--- config.mk ---
export PLATFORM = ihp-sg13g2
export DESIGN_NAME = lsu_ctrl_flat
export DESIGN_NICKNAME = d
export VERILOG_FILES = /design/src/rtl/lsu_pkg.sv /design/src/rtl/lsu_ctrl_if.sv /design/src/rtl/lsu_lane_align.sv /design/src/rtl/lsu_ctrl.sv /design/src/flat_wrapper.sv
export SDC_FILE = /design/constraint.sdc
export NUM_CORES = 1
export LEC_CHECK = 0
export ABC_CLOCK_PERIOD_IN_PS = 1300
export BUFFER_PORTS_ARGS = -buffer_cell sg13g2_buf_2
export CORE_UTILIZATION = 50
export CTS_CLUSTER_SIZE = 8
export DETAILED_ROUTE_END_ITERATION = 8
export GPL_TIMING_DRIVEN = 0
export PLACE_DENSITY = 0.9
export SYNTH_ARGS = -nofsm -noshare
export SYNTH_HDL_FRONTEND = slang
export SYNTH_HIERARCHICAL = 1
export SYNTH_SLANG_ARGS = --single-unit
export TNS_END_PERCENT = 10
--- constraint.sdc ---
create_clock -name clk -period 1.3 [get_ports clk]
set_clock_uncertainty 0.05 [all_clocks]
set_input_delay 0.065 -clock clk [delete_from_list [all_inputs] [get_ports clk]]
set_output_delay 0.065 -clock clk [all_outputs]
set_load 0.005 [all_outputs]
--- src/rtl/lsu_pkg.sv ---
// Shared types and decode constants for the load/store sequencer.
package lsu_pkg;

  typedef enum logic [1:0] {
    IDLE = 2'd0,
    REQ  = 2'd1,
    DONE = 2'd2
  } lsu_state_e;

  // Store size codes (mem_write)
  localparam logic [1:0] MW_NONE = 2'b00;
  localparam logic [1:0] MW_SB   = 2'b01;
  localparam logic [1:0] MW_SH   = 2'b10;
  localparam logic [1:0] MW_SW   = 2'b11;

  // Load type codes (mem_read); 101-111 decode as lw
  localparam logic [2:0] MR_LW  = 3'b000;
  localparam logic [2:0] MR_LB  = 3'b001;
  localparam logic [2:0] MR_LH  = 3'b010;
  localparam logic [2:0] MR_LBU = 3'b011;
  localparam logic [2:0] MR_LHU = 3'b100;

  // A store, when present, decides the access size; otherwise the load type does.
  function automatic logic misaligned_access(logic [1:0] mw, logic [2:0] mr, logic [1:0] lo);
    logic half;
    logic word;
    if (mw != MW_NONE) begin
      half = (mw == MW_SH);
      word = (mw == MW_SW);
    end else begin
      half = (mr == MR_LH) || (mr == MR_LHU);
      word = !((mr == MR_LB) || (mr == MR_LBU) || half);
    end
    return (half && lo[0]) || (word && (lo != 2'b00));
  endfunction

endpackage

--- src/rtl/lsu_ctrl_if.sv ---
// Data-memory bus: single outstanding req/ack transaction, rdata valid with ack.
interface lsu_ctrl_if;

  logic        bus_req;
  logic        bus_we;
  logic [31:0] bus_addr;
  logic [3:0]  bus_be;
  logic [31:0] bus_wdata;
  logic        bus_ack;
  logic [31:0] bus_rdata;

  modport master (
    output bus_req, bus_we, bus_addr, bus_be, bus_wdata,
    input  bus_ack, bus_rdata
  );

  modport slave (
    input  bus_req, bus_we, bus_addr, bus_be, bus_wdata,
    output bus_ack, bus_rdata
  );

endinterface

--- src/rtl/lsu_lane_align.sv ---
// Byte-lane steering: store byte enables and replication, load extraction and extension.
module lsu_lane_align
  import lsu_pkg::*;
(
  input  logic [1:0]  st_lo,
  input  logic [1:0]  mem_write,
  input  logic [31:0] wdata,
  output logic [3:0]  be,
  output logic [31:0] st_data,
  input  logic [1:0]  ld_lo,
  input  logic [2:0]  mem_read,
  input  logic [31:0] rdata,
  output logic [31:0] load_data
);

  logic [7:0]  ld_byte;
  logic [15:0] ld_half;

  // Store side: loads read the whole word, so anything but sb/sh enables all lanes
  always_comb begin
    be      = 4'b1111;
    st_data = wdata;
    unique case (mem_write)
      MW_SB: begin
        be      = 4'b0001 << st_lo;
        st_data = {4{wdata[7:0]}};
      end
      MW_SH: begin
        be      = 4'b0011 << {st_lo[1], 1'b0};
        st_data = {2{wdata[15:0]}};
      end
      default: ;
    endcase
  end

  // Load side: pick the lane from the low address bits, then extend
  always_comb begin
    ld_byte = rdata[7:0];
    unique case (ld_lo)
      2'd0: ld_byte = rdata[7:0];
      2'd1: ld_byte = rdata[15:8];
      2'd2: ld_byte = rdata[23:16];
      2'd3: ld_byte = rdata[31:24];
      default: ;
    endcase
    ld_half = ld_lo[1] ? rdata[31:16] : rdata[15:0];
    case (mem_read)
      MR_LB:   load_data = {{24{ld_byte[7]}}, ld_byte};
      MR_LBU:  load_data = {24'h0, ld_byte};
      MR_LH:   load_data = {{16{ld_half[15]}}, ld_half};
      MR_LHU:  load_data = {16'h0, ld_half};
      default: load_data = rdata;
    endcase
  end

endmodule

--- src/rtl/lsu_ctrl.sv ---
// MEM-stage load/store sequencer: one req/ack bus transaction per access, stalls the
// pipeline until it completes or times out.
// Optional: LSU_MISALIGN_TRAP_EN traps misaligned half/word accesses without a bus cycle.
module lsu_ctrl
  import lsu_pkg::*;
#(
  parameter int unsigned TIMEOUT_CYCLES = 16,
  parameter int unsigned XLEN           = 32
) (
  input  logic            clk,
  input  logic            rst_n,
  input  logic            mem_valid,
  input  logic            is_load,
  input  logic [1:0]      mem_write,
  input  logic [2:0]      mem_read,
  input  logic [XLEN-1:0] addr,
  input  logic [XLEN-1:0] wdata,
  output logic            stall,
  output logic            done,
  output logic [XLEN-1:0] load_data,
  output logic            bus_err,
  output logic            misaligned,
  lsu_ctrl_if.master      bus
);

  localparam int unsigned CntW = (TIMEOUT_CYCLES < 2) ? 1 : $clog2(TIMEOUT_CYCLES + 1);
  localparam logic [CntW-1:0] CntLast = CntW'((TIMEOUT_CYCLES == 0) ? 0 : TIMEOUT_CYCLES - 1);

  lsu_state_e      state_q, state_d;
  logic [CntW-1:0] cnt_q, cnt_d;
  logic            err_q, err_d;
  logic            we_q;
  logic [XLEN-1:0] addr_q;
  logic [3:0]      be_q;
  logic [XLEN-1:0] wdata_q;
  logic [2:0]      rd_q;
  logic [1:0]      lo_q;
  logic [XLEN-1:0] load_q;

  logic            access;
  logic            misal;
  logic            timeout_hit;
  logic            capture;
  logic            ld_capture;
  logic            ld_clear;
  logic [3:0]      be_new;
  logic [31:0]     st_data;
  logic [31:0]     ld_ext;

  assign access = mem_valid && (is_load || (mem_write != MW_NONE));

`ifdef LSU_MISALIGN_TRAP_EN
  assign misal = misaligned_access(mem_write, mem_read, addr[1:0]);
`else
  // Low address bits are simply truncated to natural alignment by the lane logic
  assign misal = 1'b0;
`endif

  // Counter holds the number of REQ cycles already spent, so the last one is CntLast
  assign timeout_hit = (TIMEOUT_CYCLES != 0) && (cnt_q == CntLast);

  lsu_lane_align u_lane (
    .st_lo     (addr[1:0]),
    .mem_write (mem_write),
    .wdata     (wdata),
    .be        (be_new),
    .st_data   (st_data),
    .ld_lo     (lo_q),
    .mem_read  (rd_q),
    .rdata     (bus.bus_rdata),
    .load_data (ld_ext)
  );

  // Next-state and pipeline-facing outputs
  always_comb begin
    state_d    = state_q;
    cnt_d      = cnt_q;
    err_d      = err_q;
    stall      = 1'b0;
    done       = 1'b0;
    bus_err    = 1'b0;
    misaligned = 1'b0;
    capture    = 1'b0;
    ld_capture = 1'b0;
    ld_clear   = 1'b0;
    unique case (state_q)
      IDLE: begin
        if (access) begin
          if (misal) begin
            misaligned = 1'b1;
            done       = 1'b1;
          end else begin
            stall   = 1'b1;
            capture = 1'b1;
            cnt_d   = '0;
            err_d   = 1'b0;
            state_d = REQ;
          end
        end
      end
      REQ: begin
        stall = 1'b1;
        cnt_d = cnt_q + CntW'(1);
        if (bus.bus_ack) begin
          ld_capture = !we_q;
          state_d    = DONE;
        end else if (timeout_hit) begin
          ld_clear = 1'b1;
          err_d    = 1'b1;
          state_d  = DONE;
        end
      end
      DONE: begin
        done    = 1'b1;
        bus_err = err_q;
        state_d = IDLE;
      end
      default: state_d = IDLE;
    endcase
  end

  // State, counter and the latched transaction fields
  always_ff @(posedge clk or negedge rst_n) begin
    if (!rst_n) begin
      state_q <= IDLE;
      cnt_q   <= '0;
      err_q   <= 1'b0;
      we_q    <= 1'b0;
      addr_q  <= '0;
      be_q    <= '0;
      wdata_q <= '0;
      rd_q    <= MR_LW;
      lo_q    <= '0;
      load_q  <= '0;
    end else begin
      state_q <= state_d;
      cnt_q   <= cnt_d;
      err_q   <= err_d;
      if (capture) begin
        we_q    <= (mem_write != MW_NONE);
        addr_q  <= {addr[XLEN-1:2], 2'b00};
        be_q    <= be_new;
        wdata_q <= st_data;
        rd_q    <= mem_read;
        lo_q    <= addr[1:0];
      end
      if (ld_capture) begin
        load_q <= ld_ext;
      end else if (ld_clear) begin
        load_q <= '0;
      end
    end
  end

  // bus_req derives from state alone so an async reset drops it at once
  assign bus.bus_req   = (state_q == REQ);
  assign bus.bus_we    = we_q;
  assign bus.bus_addr  = addr_q;
  assign bus.bus_be    = be_q;
  assign bus.bus_wdata = wdata_q;
  assign load_data     = load_q;

endmodule

--- src/flat_wrapper.sv ---
// flat-port wrapper written by rule: the top's interface ports become plain ports
module lsu_ctrl_flat import lsu_pkg::*;
#(
  parameter int unsigned TIMEOUT_CYCLES = 16,
  parameter int unsigned XLEN           = 32
)
  (clk, rst_n, mem_valid, is_load, mem_write, mem_read, addr, wdata, stall, done, load_data, bus_err, misaligned, bus_bus_req, bus_bus_we, bus_bus_addr, bus_bus_be, bus_bus_wdata, bus_bus_ack, bus_bus_rdata);
  lsu_ctrl_if bus_i ();
  input  logic clk;
  input  logic rst_n;
  input  logic mem_valid;
  input  logic is_load;
  input  logic [1:0] mem_write;
  input  logic [2:0] mem_read;
  input  logic [XLEN-1:0] addr;
  input  logic [XLEN-1:0] wdata;
  output logic stall;
  output logic done;
  output logic [XLEN-1:0] load_data;
  output logic bus_err;
  output logic misaligned;
  output wire logic [$bits(bus_i.bus_req)-1:0] bus_bus_req;
  output wire logic [$bits(bus_i.bus_we)-1:0] bus_bus_we;
  output wire logic [$bits(bus_i.bus_addr)-1:0] bus_bus_addr;
  output wire logic [$bits(bus_i.bus_be)-1:0] bus_bus_be;
  output wire logic [$bits(bus_i.bus_wdata)-1:0] bus_bus_wdata;
  input wire logic [$bits(bus_i.bus_ack)-1:0] bus_bus_ack;
  input wire logic [$bits(bus_i.bus_rdata)-1:0] bus_bus_rdata;
  assign bus_bus_req = bus_i.bus_req;
  assign bus_bus_we = bus_i.bus_we;
  assign bus_bus_addr = bus_i.bus_addr;
  assign bus_bus_be = bus_i.bus_be;
  assign bus_bus_wdata = bus_i.bus_wdata;
  assign bus_i.bus_ack = bus_bus_ack;
  assign bus_i.bus_rdata = bus_bus_rdata;
  lsu_ctrl #(.TIMEOUT_CYCLES(TIMEOUT_CYCLES), .XLEN(XLEN)) u_core (.clk(clk), .rst_n(rst_n), .mem_valid(mem_valid), .is_load(is_load), .mem_write(mem_write), .mem_read(mem_read), .addr(addr), .wdata(wdata), .stall(stall), .done(done), .load_data(load_data), .bus_err(bus_err), .misaligned(misaligned), .bus(bus_i));
endmodule
==> run_results.csv, run 1 <==
group,metric,value,unit
synth,synth_compound_area_share,11.1,%
synth,synth_area_leaders,"dfrbpq_1 (51%), mux2_1 (16%), nand2_1 (4.6%), o21ai_1 (4.4%), a21o_1 (2.7%)",
power_and_ir_drop,worst_ir_drop_vdd,24.5,mV
grt,grt_first_pass_wirelength,43800,microns
drt,firstDrtPassIters,7,
finish,stdcell_count,948,
grt,grt.total_usage,11.8,%
place,gp_congestion,0.597,
power_and_ir_drop,powerDensity,961,mW/mm^2
drt,drt_iter0_drc,425,
timing,finalWorstPathRequiredPeriod,1.32,ns
worst_setup_path,crit_fanout,8,
synth,synth_cells,579,
clock_tree,clockBufferDepth,2,
timing,rsz0062_at_grt,"true",
floorplanning,core,0.0209,sq mm
synth,ys_seq_area_share,51.4,%
timing,fmax,757,MHz
finish,postLayoutCellArea,0.0152,sq mm
floorplanning,core.rowCount,38,
timing,worst_pin_slew,0.316,ns
synth,synth_largest_area_cell,"dfrbpq_1",
clock_tree,cts.htree.levels,4,
timing,setup_slack,-0.0211,ns
timing,slew_headroom,87.4,%
clock_tree,tritoncts,"done",
drt,vias,5809,
synth,yosysMostFrequentCell,"dfrbpq_1",
place,port_buffers,208,
floorplanning,num_tap_cells,0,
timing,fin_crit_sh,102,%
finish,seqCellArea,0.00550,sq mm
power_and_ir_drop,p_leak,0.503,uW
place,dpl_cell_area,0.0129,sq mm
drt,wl_per_cell,31.6,microns
drt,remaining_drc_errors,0,
synth,synthDistinctLibCells,30,
place,hpwl,21400,microns
floorplanning,die-area,0.0328,sq mm
synth,synth_warnings,5,
clock_tree,clock-root-buffer,"buf_8",
synth,ys_ff_latch,112,
finish,fin_nets,1056,
floorplanning,die_height,181,microns
timing,hold_ws,0.0131,ns
timing,drv_fanout,1,
clock_tree,clock-sinks,112,
finish,antenna_cells,0,
floorplanning,start_util,51.1,%
worst_setup_path,cp.arrival,1.43,ns
worst_setup_path,cpPeakStageDelay,0.22,ns
clock_tree,numCtsBuffers,17,
drt,drt_wl_total,30000,microns
finish,areaGrowthSynthToFinish,42.3,%
finish,multi_input_area,0.00461,sq mm
worst_setup_path,cp-start-kind,"register",
floorplanning,die_x,181,microns
worst_setup_path,crit_type,"reg -> reg",
worst_setup_path,worstSetupEndpointType,"register",
timing,final_hold_viol_count,0,
worst_setup_path,worst_path_max_delay_cell,"nand2_1",
worst_setup_path,critPathMostFrequentCell,"nand2_1",
clock_tree,clock_latency,0.30,ns
drt,drtAntennaViolNets,0,
finish,fill_cells,873,
synth,synth_comb_area_leader,"multiplexers",
clock_tree,cts.reportedPaths.clkPinSlew,0.03,ns
floorplanning,ios,212,
synth,synth.avg_cell_area,18.4,sq um
finish,drive_above_1_share,30.5,%
synth,netlist_area,0.0107,sq mm
synth,synth_xor_xnor_area_share,0.272,%
synth,synth_top_area_share,51.4,%
grt,grt_pass1_vias,5736,
run_status,violations,"max-fanout violations, negative setup slack",
flow_run,cap_violations,0,
grt,grt_max_degree,17,
timing,drv_slew,0,
worst_setup_path,cp_num_buf_inv,2,
worst_setup_path,path_cells,"buf_16 -> buf_1 -> nor2b_2 -> nand4_1 -> nand2_1 -> or3_1 -> nand2_1 -> o21ai_1",
timing,setup_violations,1,
run_status,status,"finished, violations left",
synth,synth_ff_type,"dfrbpq_1",
min_path,min_path_type,"in -> reg",
synth,synthSimpleGateAreaFrac,15.2,%
grt,antenna_found_initial,0,
worst_setup_path,crit_family,"simple AND/OR/NAND/NOR gates",
grt,grt_overflow,0,
synth,synth_common_cells,"dfrbpq_1 (112), mux2_1 (97), nand2_1 (68)",
worst_setup_path,required,1.41,ns
synth,synthMuxAreaShare,16.5,%
place,dp.cells,838,
drt,via_per_inst,6.13,
[layout by cell type, fill, tap and decap left out]
cell           instances
nand3b_1               3
nand2b_1              18
buf_16                18
inv_2                  1
or2_2                  1
nor3_2                 1
a22oi_1               20
o21ai_1               52
nor2_2                 3
dlygate4sd3_1         69
or3_1                  9
a21o_1                23
nor3_1                 3
a21oi_1               21
buf_8                  9
buf_2                231
xor2_1                 2
or2_1                  9
nand2_1               68
nand4_1                2
nor2_1                14
buf_4                 13
and2_1                20
nor2b_1                8
dfrbpq_1             106
nand3_1               21
a221oi_1               1
nor2b_2                4
tielo                  3
buf_1                 75
nand2b_2               1
nor4_2                 1
mux2_1                97
inv_1                 15
dfrbpq_2               6
[metrics by stage]
stage	utilization (%)	power, uW	TNS (ns)	worst slack (ns)
after detailed placement	61.9	11200	-20.70	-0.443
after floorplan	-	9240	0	0.184
after global routing	72.8	15200	-0.930	-0.0720
after global placement	60.2	10900	-42.95	-0.422
final	72.8	14600	-0.0211	-0.0211
after CTS	71.9	14300	-0.00733	-0.00733
[state kept, by name (all words and copies together), names as in the netlist, 2 cells and up]
signal                cells
u_core/cnt_q              5
u_core/bus.bus_be         4
u_core/load_data         32
u_core/bus.bus_addr      30
u_core/state_q            2
u_core/rd_q               3
u_core/lo_q               2
u_core/bus.bus_wdata     32
[power breakdown]
group / switching, uW / internal [uW] / total (uW)
registers: 596 / 6570 / 7170
clock network: 972 / 1840 / 2810
logic: 2060 / 2560 / 4620
[repair_timing]
action,in CTS,in global routing
endpoints found under the hold margin,68,0
setup endpoints to repair,81,69
setup buffers,9,19
pin swaps,3,9
resized for setup,32,16
hold buffers,69,0
[worst paths after layout]
kind / start / end / slack [ns] / cells past startpoint
setup / recovery: u_core/rd_q[2] / u_core/load_data[15] / -0.02 / 8
hold / removal: bus_bus_rdata[23] / u_core/load_data[23] / 0.01 / 4
setup reg to reg: u_core/rd_q[2] / u_core/load_data[15] / -0.02 / 8
hold reg to reg: u_core/load_data[18] / u_core/load_data[18] / 0.25 / 2
max in group asynchronous: rst_n / u_core/load_data[23] / 0.53 / 4
min in group asynchronous: rst_n / u_core/bus.bus_wdata[8] / 0.05 / 2
[metal layers]
metal	GRT usage [%]	vias up	wire length, microns
Metal5	0	-	41
Metal4	0.300	8	1700
Metal3	17.4	264	12800
Metal2	31.0	2720	15500
Metal1	-	2817	-
[cell families after synthesis]
kind of cell,Yosys count
and+or+nand+nor,186
AOI/OAI and AO/OA,117
DFF,112
muxes,97
buffers and inverters,64
xor gates and xnor gates,2
other,1
[worst min-delay path, stage by stage]
cell and delay, ns:
buf_2 0.07, a21o_1 0.11, nand2_1 0.03, o21ai_1 0.04
[area by class of cell]
| type | instances | area share (%) |
|---|---|---|
| multi-input cells | 402 | 30.3 |
| inverters | 16 | 0.585 |
| clock buffers | 17 | 4.93 |
| plain buffers | 43 | 2.92 |
| repair buffers | 355 | 24.9 |
| tie cells | 3 | 0.143 |
| flip-flops and latches | 112 | 36.2 |
Power figures use the tool's default switching activity.
==> inputs of run 2 (changes only) <==
--- a/config.mk
+++ b/config.mk
@@ -11,9 +11,8 @@
 export CTS_CLUSTER_SIZE = 8
 export DETAILED_ROUTE_END_ITERATION = 8
 export GPL_TIMING_DRIVEN = 0
-export PLACE_DENSITY = 0.9
+export PLACE_DENSITY = 0.91
 export SYNTH_ARGS = -nofsm -noshare
 export SYNTH_HDL_FRONTEND = slang
-export SYNTH_HIERARCHICAL = 1
 export SYNTH_SLANG_ARGS = --single-unit
 export TNS_END_PERCENT = 10
==> run 2 against run 1 <==
Effect of this change:
- the flow still finishes with violations (max-fanout violations, negative setup slack)
- die area down 5.6%
- sequential power down 1%
- non-clock buffer count up 21
- design area shrank 2.0%
- critical path depth increased by 2
- sequential cell count unchanged
- via count rose by 7.7%
- combinational power fell by 12%
- register-to-register slack about the same
==> run_results.csv, run 2 <==
group,metric,value,unit
worst_setup_path,critPathMostFrequentCell,"buf_1",
place,hpwl,20500,microns
drt,via_per_inst,6.69,
timing,finalSetupTns,-0.0305,ns
drt,wl_metal3,12400,microns
power_and_ir_drop,p_leak,0.431,uW
finish,drive_above_1_share,33.5,%
worst_setup_path,cp.arrival,1.45,ns
worst_setup_path,path_cells,"buf_8 -> buf_16 -> xor2_1 -> buf_2 -> buf_1 -> buf_1 -> buf_1 -> buf_1 -> a221oi_1 -> o21ai_1",
synth,synth_largest_area_cell,"dfrbpq_1",
floorplanning,start_util,51.9,%
timing,drv_fanout,1,
timing,fin_crit_sh,102,%
timing,setup_violations,1,
clock_tree,cts.reportedPaths.clkPinSlew,0.03,ns
power_and_ir_drop,switching_share,24.9,%
finish,antenna_cells,0,
worst_setup_path,crit_type,"reg -> reg",
drt,wl_per_cell,35.4,microns
timing,fmax,752,MHz
floorplanning,ios,212,
synth,synth_top_area_share,55.2,%
drt,firstDrtPassIters,5,
place,port_buffers,207,
clock_tree,clock-root-buffer,"buf_8",
timing,slew_headroom,88.8,%
finish,fin_nets,1043,
finish,final_common_cell,"buf_2",
grt,grt.total_usage,13.8,%
grt,antenna_found_initial,0,
drt,remaining_drc_errors,0,
worst_setup_path,cp-start-kind,"register",
synth,ys_ff_latch,112,
finish,final_cell_mix,"buf_2 (239), dfrbpq_1 (108), dlygate4sd3_1 (91)",
synth,netlist_area,0.00994,sq mm
power_and_ir_drop,power.switching,3480,uW
worst_setup_path,worst_path_max_delay_cell,"dfrbpq_2",
clock_tree,cts.htree.levels,4,
floorplanning,die_x,176,microns
synth,synthDistinctLibCells,34,
floorplanning,core.rowCount,36,
drt,drt_wl_total,33100,microns
run_status,violations,"max-fanout violations, negative setup slack",
worst_setup_path,crit_fanout,8,
drt,drt-metal2-wl,16400,microns
synth,synthSimpleGateAreaFrac,16.2,%
run_status,status,"finished, violations left",
clock_tree,tritoncts,"done",
power_and_ir_drop,power,14000,uW
synth,synth_warnings,1,
power_and_ir_drop,worst_ir_drop_vdd,10.4,mV
power_and_ir_drop,p_int,10500,uW
timing,finalWorstPathRequiredPeriod,1.33,ns
worst_setup_path,cp_num_buf_inv,7,
timing,drv_slew,0,
clock_tree,clockBufferDepth,2,
worst_setup_path,crit_family,"buffers and inverters",
flow_run,cap_violations,0,
power_and_ir_drop,powerDensity,939,mW/mm^2
drt,drtAntennaViolNets,0,
finish,areaGrowthSynthToFinish,49.9,%
synth,synth_area_leaders,"dfrbpq_1 (55%), mux2_1 (9.5%), nand2_1 (6.1%), o21ai_1 (4.7%), a21oi_1 (3.7%)",
clock_tree,clock-sinks,112,
grt,grt_max_degree,17,
clock_tree,clock_latency,0.30,ns
synth,synth_cells,541,
clock_tree,numCtsBuffers,17,
drt,vias,6257,
synth,synth_ff_type,"dfrbpq_1",
worst_setup_path,required,1.42,ns
floorplanning,die-area,0.0310,sq mm
floorplanning,die_height,176,microns
timing,final_hold_viol_count,0,
synth,synthMuxAreaShare,9.49,%
timing,rsz0062_at_grt,"true",
worst_setup_path,worstSetupEndpointType,"register",
drt,drt_iter0_drc,717,
power_and_ir_drop,p_seq_share,50.7,%
finish,fin_util,77.9,%
synth,synth_compound_area_share,12.8,%
synth,synth_common_cells,"dfrbpq_1 (112), nand2_1 (83), mux2_1 (52), o21ai_1 (52), a21oi_1 (41)",
synth,synth_comb_area_leader,"simple AND/OR/NAND/NOR gates",
floorplanning,core,0.0191,sq mm
grt,grt_pass1_vias,6039,
drt,wl_metal4,4220,microns
place,gp_congestion,0.552,
synth,yosysMostFrequentCell,"dfrbpq_1",
synth,ys_seq_area_share,55.2,%
power_and_ir_drop,pwr-share-clk,20.3,%
timing,worst_pin_slew,0.280,ns
worst_setup_path,cpPeakStageDelay,0.20,ns
grt,grt_first_pass_wirelength,47100,microns
min_path,min_path_type,"in -> reg",
power_and_ir_drop,power_frac_comb,29.1,%
drt,top_layer,"Metal5",
synth,synth.avg_cell_area,18.4,sq um
grt,grt_overflow,0,
floorplanning,num_tap_cells,0,
timing,setup_slack,-0.0305,ns
synth,synth_xor_xnor_area_share,0.730,%
run 2: power groups by stage:
stage                     logic, uW  registers (uW)  clock network [uW]
after floorplan                1600            6980                   0
after global placement         3100            7010                   0
after detailed placement       3310            7030                   0
after CTS                      3700            7020                2820
after global routing           4360            7190                2950
final                          4070            7090                2840
run 2: metal layers:
metal,track usage (%),vias to the layer above
Metal4,2.74,15
Metal3,18.0,558
Metal5,0,-
Metal2,36.8,2941
Metal1,-,2743
run 2: worst paths after layout:
| check | from | to | slack (ns) | depth (start not counted) |
|---|---|---|---|---|
| max | u_core.rd_q[2] | u_core.load_data[1] | -0.03 | 10 |
| min | wdata[9] | u_core.bus.bus_wdata[9] | 0.03 | 3 |
| max reg2reg | u_core.rd_q[2] | u_core.load_data[1] | -0.03 | 10 |
| min reg2reg | u_core.bus.bus_wdata[28] | u_core.bus.bus_wdata[28] | 0.24 | 2 |
| max in group asynchronous | rst_n | u_core.bus.bus_wdata[22] | 0.54 | 4 |
| min in group asynchronous | rst_n | u_core.bus.bus_addr[18] | 0.24 | 3 |
run 2: metrics by stage:
| stage | instance area (sq um) | std cells | setup slack [ns] | hold slack [ns] |
|---|---|---|---|---|
| floorplan | 9960 | 543 | 0.108 | 0.111 |
| global placement | 11800 | 750 | -0.416 | 0.177 |
| detailed placement | 12200 | 800 | -0.605 | 0.186 |
| CTS | 14700 | 930 | -0.0581 | 0.00279 |
| global route | 14900 | 935 | -0.0903 | 0.0200 |
| finish | 14900 | 935 | -0.0305 | 0.0288 |
run 2: cell families (layout without fill, tap and decap cells):
logic type,Yosys count,after routing
simple gates,191,191
flops,112,112
other cells,1,3
mux,52,52
xor+xnor,5,5
buf+inv,50,442
compound gates,130,130
run 2: final cells by class:
class / count / area [sq um]
Timing Repair Buffer: 378 / 4150
Sequential cell: 112 / 5490
Multi-Input combinational cell: 378 / 3950
Buffer: 41 / 494
Tie cell: 3 / 21.8
Inverter: 6 / 38.1
Clock buffer: 17 / 749
Fill cell: 665 / 4240
run 2: worst min-delay path, cell delays in order:
cell     delay [ns]
buf_2          0.06
a21oi_1        0.12
o21ai_1        0.09
run 2: timing repair:
action,CTS,global route
setup endpoints to repair,51,76
hold buffers,91,0
setup buffers,23,11
endpoints found under the hold margin,95,0
resized for setup,30,42
pin swaps,4,20
==> inputs of run 3 (changes only) <==
--- a/config.mk
+++ b/config.mk
@@ -5,13 +5,14 @@
 export SDC_FILE = /design/constraint.sdc
 export NUM_CORES = 1
 export LEC_CHECK = 0
+export ABC_AREA = 1
 export ABC_CLOCK_PERIOD_IN_PS = 1300
 export BUFFER_PORTS_ARGS = -buffer_cell sg13g2_buf_2
-export CORE_UTILIZATION = 50
+export CORE_UTILIZATION = 35
 export CTS_CLUSTER_SIZE = 8
 export DETAILED_ROUTE_END_ITERATION = 8
 export GPL_TIMING_DRIVEN = 0
-export PLACE_DENSITY = 0.91
+export PLACE_DENSITY = 0.7
 export SYNTH_ARGS = -nofsm -noshare
 export SYNTH_HDL_FRONTEND = slang
 export SYNTH_SLANG_ARGS = --single-unit
==> run 3 against run 2 <==
Effect of this change:
- the flow finishes with violations (max-fanout violations)
- critical path depth increased by 1
- sequential share of layout area increased by 0.28 points
- fmax increased by 7.6%
- clock power about the same
- non-clock buffer count decreased by 27
- synthesized area increased by 3.1%
- worst hold slack got worse by 0.010 ns
- synthesized cell count increased by 10%
- total power increased by 2.1%
- sequential cell count unchanged
- core utilization decreased by 26 points
- sequential power increased by 0.8%
- critical path type is now in -> reg
- largest power group unchanged
- highest routed layer unchanged
==> run_results.csv, run 3 <==
group,metric,value,unit
drt,wl_per_cell,31.1,microns
floorplanning,die-area,0.0425,sq mm
worst_setup_path,worstSetupEndpointType,"register",
timing,setup_violations,0,
finish,fin_nets,1071,
worst_setup_path,path_cells,"buf_2 -> inv_1 -> nand2_1 -> nand2_1 -> buf_4 -> buf_4 -> inv_4 -> buf_2 -> a21oi_1 -> dlygate4sd3_1 -> a21oi_1",
worst_setup_path,required,1.43,ns
synth,synth_top_area_share,53.6,%
place,port_buffers,208,
flow_run,cap_violations,0,
drt,drt_iter0_drc,331,
timing,slew_headroom,89.6,%
power_and_ir_drop,power_frac_comb,30.3,%
worst_setup_path,cp-start-kind,"primary input",
synth,synth_common_cells,"dfrbpq_1 (112), nand3_1 (100), nand2_1 (79)",
synth,synthDistinctLibCells,24,
drt,vias,5527,
power_and_ir_drop,power.switching,3610,uW
place,gp_congestion,0.597,
clock_tree,tritoncts,"done",
drt,drtAntennaViolNets,0,
synth,ys_seq_area_share,53.6,%
synth,synth_area_leaders,"dfrbpq_1 (54%), mux2_1 (9.6%), nand3_1 (8.9%), nand2_1 (5.6%), a21oi_1 (4.8%)",
synth,synth_ff_type,"dfrbpq_1",
min_path,min_path_type,"in -> reg",
power_and_ir_drop,p_int,10700,uW
grt,use_metal3,16.1,%
power_and_ir_drop,pwr-share-clk,19.6,%
grt,use_metal4,0.366,%
power_and_ir_drop,p_seq_share,50.0,%
run_status,violations,"max-fanout violations",
grt,grt_overflow,0,
power_and_ir_drop,worst_ir_drop_vdd,16.5,mV
grt,antenna_found_initial,0,
finish,postLayoutCellArea,0.0148,sq mm
grt,grt.total_usage,9.42,%
timing,final_hold_viol_count,0,
finish,final_cell_mix,"buf_2 (241), dfrbpq_1 (111), nand3_1 (100)",
power_and_ir_drop,p_leak,0.973,uW
floorplanning,core.rowCount,44,
clock_tree,numCtsBuffers,17,
synth,yosysMostFrequentCell,"dfrbpq_1",
worst_setup_path,cpPeakStageDelay,0.39,ns
finish,antenna_cells,0,
clock_tree,clock-root-buffer,"buf_8",
finish,areaGrowthSynthToFinish,44.2,%
timing,drv_fanout,1,
floorplanning,num_tap_cells,0,
worst_setup_path,cp_num_buf_inv,7,
drt,drt_wl_total,29900,microns
synth,synth_cells,595,
grt,grt_max_degree,17,
worst_setup_path,crit_type,"in -> reg",
run_status,status,"finished, violations left",
grt,metal2_usage,21.8,%
worst_setup_path,cp.arrival,1.37,ns
grt,grt_pass1_vias,6026,
clock_tree,clockBufferDepth,2,
place,dpl_cell_area,0.0126,sq mm
synth,netlist_area,0.0102,sq mm
clock_tree,clock-sinks,112,
timing,fmax,809,MHz
worst_setup_path,crit_family,"buffers and inverters",
finish,drive_above_1_share,36.3,%
timing,hold_ws,0.0183,ns
worst_setup_path,worst_path_max_delay_cell,"dlygate4sd3_1",
place,hpwl,22600,microns
timing,finalWorstPathRequiredPeriod,1.24,ns
power_and_ir_drop,powerDensity,967,mW/mm^2
timing,worst_pin_slew,0.261,ns
grt,grt-busiest-layer,"Metal2",
drt,remaining_drc_errors,0,
clock_tree,clock_latency,0.30,ns
drt,via_per_inst,5.74,
synth,synth_largest_area_cell,"dfrbpq_1",
timing,rsz0062_at_grt,"true",
drt,firstDrtPassIters,4,
place,pre_cts_slack,-0.354,ns
timing,fin_crit_sh,95.1,%
timing,setup_slack,0.0640,ns
synth,synth_warnings,1,
floorplanning,die_x,206,microns
power_and_ir_drop,switching_share,25.3,%
finish,fill_cells,1585,
synth,synth.avg_cell_area,17.2,sq um
finish,final_common_cell,"buf_2",
floorplanning,start_util,36.2,%
worst_setup_path,crit_fanout,8,
grt,grt_first_pass_wirelength,44400,microns
timing,drv_slew,0,
clock_tree,cts.reportedPaths.clkPinSlew,0.03,ns
floorplanning,die_height,206,microns
clock_tree,cts.htree.levels,4,
floorplanning,core,0.0283,sq mm
power_and_ir_drop,power,14300,uW
floorplanning,ios,212,
synth,ys_ff_latch,112,
## run 3: changes by cell type in the layout (fill, tap and decap cells not counted), sizes merged, moves of 3 or more
cell / change
nand2: +31
a21oi: +13
buf: -4
nor2b: -12
nor2: +22
a221oi: -5
a21o: -3
dlygate4sd3: -23
and2: -10
nand2b: -16
o21ai: -36
a22oi: -27
nand3: +82
inv: +26
## run 3: power groups by stage
| stage | clock, uW | sequential, uW | combinational [uW] |
|---|---|---|---|
| 6_report | 2810 | 7150 | 4330 |
| 5_1_grt | 2990 | 7260 | 4730 |
| 4_1_cts | 2870 | 7130 | 4210 |
| 3_5_place_dp | 0 | 7130 | 4060 |
| 3_3_place_gp | 0 | 7140 | 3840 |
| 2_1_floorplan | 0 | 7070 | 2100 |
## run 3: tightest hold or removal path, cell delays in order
cell and delay, ns:
buf_2 0.06, inv_1 0.03, o21ai_1 0.06, mux2_1 0.11
## run 3: kinds of logic (layout without fill, tap and decap cells)
logic type             count (synthesis)  in the layout  share of synthesized area, %
AND/OR/NAND/NOR                      280            280                          23.7
flip-flops                           112            112                          53.6
buffers and inverters                 75            441                          6.53
AO/OA/AOI/OAI                         72             72                          6.48
multiplexers                          54             54                          9.56
other                                  1              3                        0.0708
XOR/XNOR                               1              1                         0.142
## run 3: layer usage
metal | wire length (microns) | part of all wire (%)
Metal2 | 14800 | 49
Metal3 | 14200 | 47
Metal4 | 978 | 3.3
Metal5 | 5 | 0.017
## run 3: final cells by class
cell class              count  area, sq um  area share (%)
tie cells                   3         21.8           0.147
inverters                  32          200            1.35
plain buffers              43          539            3.65
multi-input cells         407         4110            27.8
flip-flops and latches    112         5490            37.1
repair buffers            349         3670            24.8
clock buffers              17          749            5.07
## run 3: final timing paths
check                           startpoint                  endpoint  slack (ns)  depth (start not counted)
max                           mem_write[0]  u_core.bus.bus_wdata[30]        0.06                         11
min                              wdata[25]  u_core.bus.bus_wdata[25]        0.02                          4
max reg2reg                 u_core.lo_q[1]      u_core.load_data[27]        0.09                         11
min in group asynchronous            rst_n   u_core.bus.bus_addr[21]        0.25                          3
min reg2reg                u_core.cnt_q[2]           u_core.cnt_q[2]        0.24                          2
max in group asynchronous            rst_n  u_core.bus.bus_wdata[13]        0.51                          4
## run 3: stage by stage
step | setup TNS [ns] | instances | utilization, %
detailed placement | -10.73 | 862 | 44.3
floorplan | 0 | 597 | -
global route | -0.0106 | 963 | 52.1
CTS | 0 | 949 | 51.2
finish | 0 | 963 | 52.1
global placement | -51.11 | 805 | 42.9
## run 3: timing repair
action | in CTS | in global routing
resized for setup | 23 | 32
pin swaps | 2 | 4
endpoints found under the hold margin | 70 | 0
hold buffers | 68 | 0
setup buffers | 2 | 14
setup endpoints to repair | 74 | 80
